$ cat src/rtl/branch_predictor_btb_if.sv
// branch_predictor_btb_if: IF lookup, ID resolve and statistics signals between the pipeline and the BTB.
interface branch_predictor_btb_if #(
  parameter int XLEN   = 32,
  parameter int STAT_W = 16
);
  logic              stall_i;
  logic              flush_i;
  logic [XLEN-1:0]   pc_i;
  logic              pred_taken_o;
  logic [XLEN-1:0]   pred_target_o;
  logic              upd_valid_i;
  logic [XLEN-1:0]   upd_pc_i;
  logic              upd_taken_i;
  logic [XLEN-1:0]   upd_target_i;
  logic              mispredict_o;
  logic [XLEN-1:0]   redirect_pc_o;
  logic [STAT_W-1:0] stat_branches_o;
  logic [STAT_W-1:0] stat_mispred_o;
  modport master (
    output pc_i, stall_i, flush_i, upd_valid_i, upd_pc_i, upd_taken_i, upd_target_i,
    input  pred_taken_o, pred_target_o, mispredict_o, redirect_pc_o, stat_branches_o, stat_mispred_o
  );
  modport slave (
    input  pc_i, stall_i, flush_i, upd_valid_i, upd_pc_i, upd_taken_i, upd_target_i,
    output pred_taken_o, pred_target_o, mispredict_o, redirect_pc_o, stat_branches_o, stat_mispred_o
  );
endinterface

$ cat src/rtl/branch_predictor_btb.sv
// branch_predictor_btb: direct-mapped BTB with saturating direction counters, IF->ID prediction shadow,
// resolve-time redirect and saturating branch/mispredict statistics.
module branch_predictor_btb #(
  parameter int XLEN    = 32,
  parameter int ENTRIES = 16,
  parameter int CNT_W   = 2,
  parameter int STAT_W  = 16
) (
  input logic                 clk_i,
  input logic                 start_i,
  branch_predictor_btb_if.slave bus
);
  localparam int IDX_W = $clog2(ENTRIES);
  localparam int TAG_W = XLEN - IDX_W - 2;
  localparam logic [CNT_W-1:0]  CTR_MAX  = '1;
  localparam logic [CNT_W-1:0]  CTR_WT   = CNT_W'(1) << (CNT_W - 1);
  localparam logic [CNT_W-1:0]  CTR_WNT  = CTR_WT - CNT_W'(1);
  localparam logic [STAT_W-1:0] STAT_MAX = '1;

  logic [ENTRIES-1:0]            r_valid;
  logic [ENTRIES-1:0][TAG_W-1:0] r_tag;
  logic [ENTRIES-1:0][XLEN-1:0]  r_target;
  logic [ENTRIES-1:0][CNT_W-1:0] r_ctr;
  logic                          r_sh_taken;
  logic [XLEN-1:0]               r_sh_target;
  logic [STAT_W-1:0]             r_branches;
  logic [STAT_W-1:0]             r_mispred;
  logic [IDX_W-1:0]              w_idx;
  logic [IDX_W-1:0]              w_uidx;
  logic [TAG_W-1:0]              w_tag;
  logic [TAG_W-1:0]              w_utag;
  logic                          w_hit;
  logic                          w_uhit;
  logic                          w_pred;
  logic [XLEN-1:0]               w_target;
  logic                          w_mp;
  logic                          w_unused;

  assign w_idx    = bus.pc_i[IDX_W+1:2];
  assign w_tag    = bus.pc_i[XLEN-1:IDX_W+2];
  assign w_uidx   = bus.upd_pc_i[IDX_W+1:2];
  assign w_utag   = bus.upd_pc_i[XLEN-1:IDX_W+2];
  assign w_unused = ^bus.pc_i[1:0];
  assign w_hit    = r_valid[w_idx] && (r_tag[w_idx] == w_tag);
  assign w_uhit   = r_valid[w_uidx] && (r_tag[w_uidx] == w_utag);
  assign w_pred   = w_hit && r_ctr[w_idx][CNT_W-1];
  assign w_target = w_pred ? r_target[w_idx] : '0;
  // A taken branch is only correct if the shadowed target matches too.
  assign w_mp = bus.upd_valid_i && ((r_sh_taken != bus.upd_taken_i) ||
                (bus.upd_taken_i && (r_sh_target != bus.upd_target_i)));

  assign bus.pred_taken_o    = w_pred;
  assign bus.pred_target_o   = w_target;
  assign bus.mispredict_o    = w_mp;
  assign bus.redirect_pc_o   = bus.upd_taken_i ? bus.upd_target_i : bus.upd_pc_i + XLEN'(4);
  assign bus.stat_branches_o = r_branches;
  assign bus.stat_mispred_o  = r_mispred;

  always_ff @(posedge clk_i or negedge start_i) begin
    if (!start_i) begin
      r_sh_taken  <= 1'b0;
      r_sh_target <= '0;
    end else if (w_mp || bus.flush_i) begin
      r_sh_taken  <= 1'b0;
      r_sh_target <= '0;
    end else if (!bus.stall_i) begin
      r_sh_taken  <= w_pred;
      r_sh_target <= w_target;
    end
  end

  always_ff @(posedge clk_i or negedge start_i) begin
    if (!start_i) begin
      r_valid  <= '0;
      r_tag    <= '0;
      r_target <= '0;
      r_ctr    <= {ENTRIES{CTR_WNT}};
    end else if (bus.upd_valid_i) begin
      if (w_uhit) begin
        if (bus.upd_taken_i) begin
          r_ctr[w_uidx]    <= (r_ctr[w_uidx] == CTR_MAX) ? CTR_MAX : r_ctr[w_uidx] + CNT_W'(1);
          r_target[w_uidx] <= bus.upd_target_i;
        end else begin
          r_ctr[w_uidx] <= (r_ctr[w_uidx] == '0) ? '0 : r_ctr[w_uidx] - CNT_W'(1);
        end
      end else if (bus.upd_taken_i) begin
        r_valid[w_uidx]  <= 1'b1;
        r_tag[w_uidx]    <= w_utag;
        r_target[w_uidx] <= bus.upd_target_i;
        r_ctr[w_uidx]    <= CTR_WT;
      end
    end
  end

  always_ff @(posedge clk_i or negedge start_i) begin
    if (!start_i) begin
      r_branches <= '0;
      r_mispred  <= '0;
    end else if (bus.upd_valid_i) begin
      if (r_branches != STAT_MAX) r_branches <= r_branches + STAT_W'(1);
      if (w_mp && (r_mispred != STAT_MAX)) r_mispred <= r_mispred + STAT_W'(1);
    end
  end
endmodule

$ cat src/flat_wrapper.sv
// flat-port wrapper written by rule: the top's interface ports become plain ports
module branch_predictor_btb_flat 
#(
  parameter int XLEN    = 32,
  parameter int ENTRIES = 16,
  parameter int CNT_W   = 2,
  parameter int STAT_W  = 16
)
  (clk_i, start_i, bus_pc_i, bus_stall_i, bus_flush_i, bus_upd_valid_i, bus_upd_pc_i, bus_upd_taken_i, bus_upd_target_i, bus_pred_taken_o, bus_pred_target_o, bus_mispredict_o, bus_redirect_pc_o, bus_stat_branches_o, bus_stat_mispred_o);
  branch_predictor_btb_if #(.XLEN(XLEN), .STAT_W(STAT_W)) bus_i ();
  input logic clk_i;
  input logic start_i;
  input wire logic [$bits(bus_i.pc_i)-1:0] bus_pc_i;
  input wire logic [$bits(bus_i.stall_i)-1:0] bus_stall_i;
  input wire logic [$bits(bus_i.flush_i)-1:0] bus_flush_i;
  input wire logic [$bits(bus_i.upd_valid_i)-1:0] bus_upd_valid_i;
  input wire logic [$bits(bus_i.upd_pc_i)-1:0] bus_upd_pc_i;
  input wire logic [$bits(bus_i.upd_taken_i)-1:0] bus_upd_taken_i;
  input wire logic [$bits(bus_i.upd_target_i)-1:0] bus_upd_target_i;
  output wire logic [$bits(bus_i.pred_taken_o)-1:0] bus_pred_taken_o;
  output wire logic [$bits(bus_i.pred_target_o)-1:0] bus_pred_target_o;
  output wire logic [$bits(bus_i.mispredict_o)-1:0] bus_mispredict_o;
  output wire logic [$bits(bus_i.redirect_pc_o)-1:0] bus_redirect_pc_o;
  output wire logic [$bits(bus_i.stat_branches_o)-1:0] bus_stat_branches_o;
  output wire logic [$bits(bus_i.stat_mispred_o)-1:0] bus_stat_mispred_o;
  assign bus_i.pc_i = bus_pc_i;
  assign bus_i.stall_i = bus_stall_i;
  assign bus_i.flush_i = bus_flush_i;
  assign bus_i.upd_valid_i = bus_upd_valid_i;
  assign bus_i.upd_pc_i = bus_upd_pc_i;
  assign bus_i.upd_taken_i = bus_upd_taken_i;
  assign bus_i.upd_target_i = bus_upd_target_i;
  assign bus_pred_taken_o = bus_i.pred_taken_o;
  assign bus_pred_target_o = bus_i.pred_target_o;
  assign bus_mispredict_o = bus_i.mispredict_o;
  assign bus_redirect_pc_o = bus_i.redirect_pc_o;
  assign bus_stat_branches_o = bus_i.stat_branches_o;
  assign bus_stat_mispred_o = bus_i.stat_mispred_o;
  branch_predictor_btb #(.XLEN(XLEN), .ENTRIES(ENTRIES), .CNT_W(CNT_W), .STAT_W(STAT_W)) u_core (.clk_i(clk_i), .start_i(start_i), .bus(bus_i));
endmodule
$ cat config.mk
export PLATFORM = ihp-sg13g2
export DESIGN_NAME = branch_predictor_btb_flat
export DESIGN_NICKNAME = d
export VERILOG_FILES = /design/src/rtl/branch_predictor_btb_if.sv /design/src/rtl/branch_predictor_btb.sv /design/src/flat_wrapper.sv
export SDC_FILE = /design/constraint.sdc
export NUM_CORES = 2
export LEC_CHECK = 0
export BUFFER_PORTS_ARGS = -buffer_cell sg13g2_buf_2
export CAP_MARGIN = 20
export CORE_MARGIN = 20
export CORE_UTILIZATION = 55
export CTS_BUF_LIST = sg13g2_buf_16
export CTS_CLUSTER_DIAMETER = 30
export DETAILED_ROUTE_END_ITERATION = 10
export PLACE_DENSITY = 0.86
export SETUP_SLACK_MARGIN = 0.05
export SYNTH_ARGS = -nofsm -noshare
export SYNTH_HDL_FRONTEND = slang
export SYNTH_SLANG_ARGS = --single-unit
$ cat constraint.sdc
create_clock -name clk_i -period 2.44 [get_ports clk_i]
set_clock_uncertainty 0.15 [all_clocks]
set_input_delay 0.244 -clock clk_i [delete_from_list [all_inputs] [get_ports clk_i]]
set_output_delay 0.244 -clock clk_i [all_outputs]
set_load 0.005 [all_outputs]
==> results.py <==
metrics = {
    "placed_design": {
        "gp_routability_congestion": 0.592,
        "hpwl_um": 180000,
        "dpl.cell_count": 4596,
        "io_buffers": 197,
    },
    "worst_hold_path": {
        "holdCritPathClass": "input pin to asynchronous set/reset pin",
    },
    "setup_path": {
        "path_cells": "buf_2, buf_8, buf_16, buf_1, mux4_1, xnor2_1, o21ai_1, buf_2, nand2_1, o21ai_1, nand4_1, buf_8, buf_2, buf_8, nor2b_2, buf_8, buf_8",
        "r2r_cells": 17,
        "crit_start": "bus_pc_i[4]",
        "ff2ff_setup_slack_ns": -0.50,
        "cpMostUsedCell": "buf_8",
        "r2r_start": "u_core.r_tag[199]",
        "cp-start-kind": "input pin",
        "endpoint": "bus_pred_target_o[17]",
        "crit_fanout": 8,
        "critPathKind": "input pin to primary output",
        "worstPathArrival_ns": 2.81,
        "end_kind": "primary output",
        "critPathMaxStageDelay_ns": 0.30,
        "r2r_end": "u_core.r_ctr[16]",
        "crit_path_top_delay_cell": "nand4_1",
        "worstPathRequired_ns": 2.05,
    },
    "final_layout": {
        "multi_input_area_mm2": 0.0429,
        "drive_gt1_share_pct": 23.9,
        "n_fill_cell": 5427,
        "regArea_mm2": 0.0510,
        "final_util_pct": 73.7,
        "final_cell_mix": "1038 x dfrbpq_1, 1029 x mux2_1, 630 x buf_1",
        "final_cells": 5289,
        "nets": 5169,
        "area_growth_pct": 32.2,
        "mostFrequentLayoutCell": "dfrbpq_1",
    },
    "timing": {
        "rsz0062_at_grt": "true",
        "finalSetupViolCount": 552,
        "fmax_ghz": 0.312,
        "fin_setup_tns_ns": -237.27,
        "fin_crit_sh_pct": 131,
        "finalMaxSlewViolations": 0,
        "worstMarginPinSlew_ns": 0.579,
        "maxSlewHeadroom_pct": 76.9,
        "period_needed_ns": 3.20,
        "setup_slack_ns": -0.764,
        "hold_viol": 0,
        "drv_fanout": 1,
    },
    "drt": {
        "vias": 49421,
        "metal4RoutedLength_um": 63500,
        "firstDrtPassIters": 5,
        "viasPerCell": 9.34,
        "drc": 0,
        "wl_metal2_um": 156000,
        "ant_nets": 0,
        "drtIter0Drc": 6605,
        "finalWirelength_um": 356000,
        "dr_wl_metal3_um": 132000,
        "wl_per_cell_um": 67.3,
    },
    "global_routing": {
        "grtUsageTotal_pct": 19.1,
        "grt_max_degree": 17,
        "first_global_vias": 44957,
        "grt_overflow": 0,
        "antenna_found_initial": 1,
        "grt_pass1_wl_um": 454000,
    },
    "clock_network": {
        "clock_sink_count": 1041,
        "clock_path_buffers": 4,
        "clk_latency_ns": 0.46,
        "cts_max_level": 6,
        "cts_made_buffers": 351,
        "root_buffer": "buf_16",
        "cts.clk_slew.worst_paths_ns": 0.02,
        "cts_tree": "done",
    },
    "yosys": {
        "synth_xor_area_share_pct": 2.04,
        "synth_nets": 3933,
        "synthCells": 3831,
        "yosys.area_share.simple_pct": 5.32,
        "yosys_warnings": 1,
        "yosysSeqAreaShare_pct": 51.5,
        "syn_avg_cell_area_um2": 25.9,
        "synth.area.mux_share_pct": 33.8,
        "ys_ff_latch": 1041,
        "synth_compound_area_share_pct": 1.75,
        "synth_cell_types": 34,
        "netlist_area_mm2": 0.0991,
        "synth_comb_area_leader": "multiplexers",
    },
    "floorplan": {
        "well_tap_count": 0,
        "die_w_um": 464,
        "io_pins": 200,
        "core-area_mm2": 0.178,
        "start_util_pct": 55.7,
        "die_area_mm2": 0.216,
        "die_h_um": 464,
        "num_rows": 111,
    },
    "power_and_ir_drop": {
        "power_density_mw_per_mm2": 544,
        "p_leak_nw": 4600,
        "vdd_drop_max_v": 0.0109,
        "total_power_w": 0.0713,
    },
    "status": {
        "status": "finished, violations left",
        "violations": "fanout limit, setup timing",
    },
    "flow_run": {
        "maxCapViolations": 0,
    },
}
-- cell type report --
class	count	area share [%]
multi-input cells	2306	32.8
clock inverters	174	1.04
inverters	41	0.180
clock buffers	400	13.8
flip-flops and latches	1041	38.9
repair buffers	1326	13.2
diodes	1	0.00415
-- cell usage after synthesis --
cell	count	area (µm²)
buf_16	23	1040
and4_1	11	160
nand2b_1	60	544
nor4_2	6	131
and2_1	16	145
a21oi_1	21	191
nor4_1	39	425
buf_8	48	1130
nand2_1	123	893
dfrbpq_1	1041	51000
or3_1	2	25.4
nor2b_1	47	426
nor3_2	1	16.3
buf_4	46	668
nand3b_1	39	495
nor2_1	94	682
xnor2_1	90	1310
mux4_1	386	14700
nor3_1	25	227
a22oi_1	16	174
buf_2	96	871
o21ai_1	112	1020
nand2_2	1	10.9
or4_1	7	102
a221oi_1	20	290
mux2_1	1033	18700
nand4_1	24	261
nand3_1	52	472
xor2_1	49	711
or2_1	24	218
a21o_1	5	63.5
and3_1	3	38.1
inv_1	41	223
buf_1	230	1670
-- state kept, by name, indices dropped and copies added (netlist names) --
name and flops:
u_core.r_sh_target 32, u_core.r_sh_taken 1, u_core.r_target 512, u_core.r_valid 16
u_core.bus.stat_branches_o 16, u_core.bus.stat_mispred_o 16, u_core.r_tag 416, u_core.r_ctr 32
-- worst min-delay path by stage --
stage | start | endpoint | slack [ns] | cells past startpoint
6_report | start_i | u_core.r_ctr[23] | 0.08 | 2
5_1_grt | bus_upd_target_i[10] | u_core.r_target[266] | 0.002 | 3
4_1_cts | bus_upd_target_i[26] | u_core.r_target[122] | 0.002 | 3
3_5_place_dp | u_core.r_sh_target[24] | u_core.r_sh_target[24] | 0.13 | 2
3_3_place_gp | u_core.r_target[407] | u_core.r_target[407] | 0.13 | 2
2_1_floorplan | u_core.r_target[151] | u_core.r_target[151] | 0.11 | 2
-- stage by stage --
| stage | setup WS (ns) | hold slack [ns] | cell area [µm²] |
|---|---|---|---|
| 3_5_place_dp | -0.625 | 0.135 | 108000 |
| 2_1_floorplan | 0.0703 | 0.112 | 99100 |
| 3_3_place_gp | -0.582 | 0.127 | 108000 |
| 4_1_cts | -0.542 | 0.00178 | 130000 |
| 6_report | -0.764 | 0.0841 | 131000 |
| 5_1_grt | -0.772 | 0.00202 | 131000 |
-- metal layers --
layer | track usage, % | part of all wire [%]
Metal5 | 0.530 | 1.2
Metal4 | 5.80 | 18
Metal3 | 25.8 | 37
Metal2 | 47.0 | 44
-- worst max-delay path, delay by kind of cell --
| family | cells | cell delay, ns |
|---|---|---|
| buffers and inverters | 10 | 1.24 |
| AND/OR/NAND/NOR | 3 | 0.50 |
| AO/OA/AOI/OAI | 2 | 0.42 |
| multiplexers | 1 | 0.23 |
| XOR/XNOR | 1 | 0.15 |
-- logic make-up (layout without fill, tap and decap cells) --
| logic type | count (synthesis) | after routing |
|---|---|---|
| simple gates | 574 | 574 |
| mux | 1419 | 1419 |
| flops | 1041 | 1041 |
| buf+inv | 484 | 1941 |
| other cells | 0 | 1 |
| compound gates | 174 | 174 |
| xor+xnor | 139 | 139 |
-- report_power, final --
group	total, W	internal [W]	switching (W)
combinational	0.00764	0.00400	0.00364
sequential	0.0294	0.0273	0.00216
clock	0.0342	0.0242	0.00998
total	0.0713	0.0555	0.0158
-- timing repair --
item,in CTS,in global routing
setup buffers,83,26
hold buffers,29,6
endpoints found under the hold margin,75,38
pin swaps,68,39
resized for setup,185,67
endpoints found under the setup margin,474,553
Note: power is estimated with default switching activity, not from simulation.
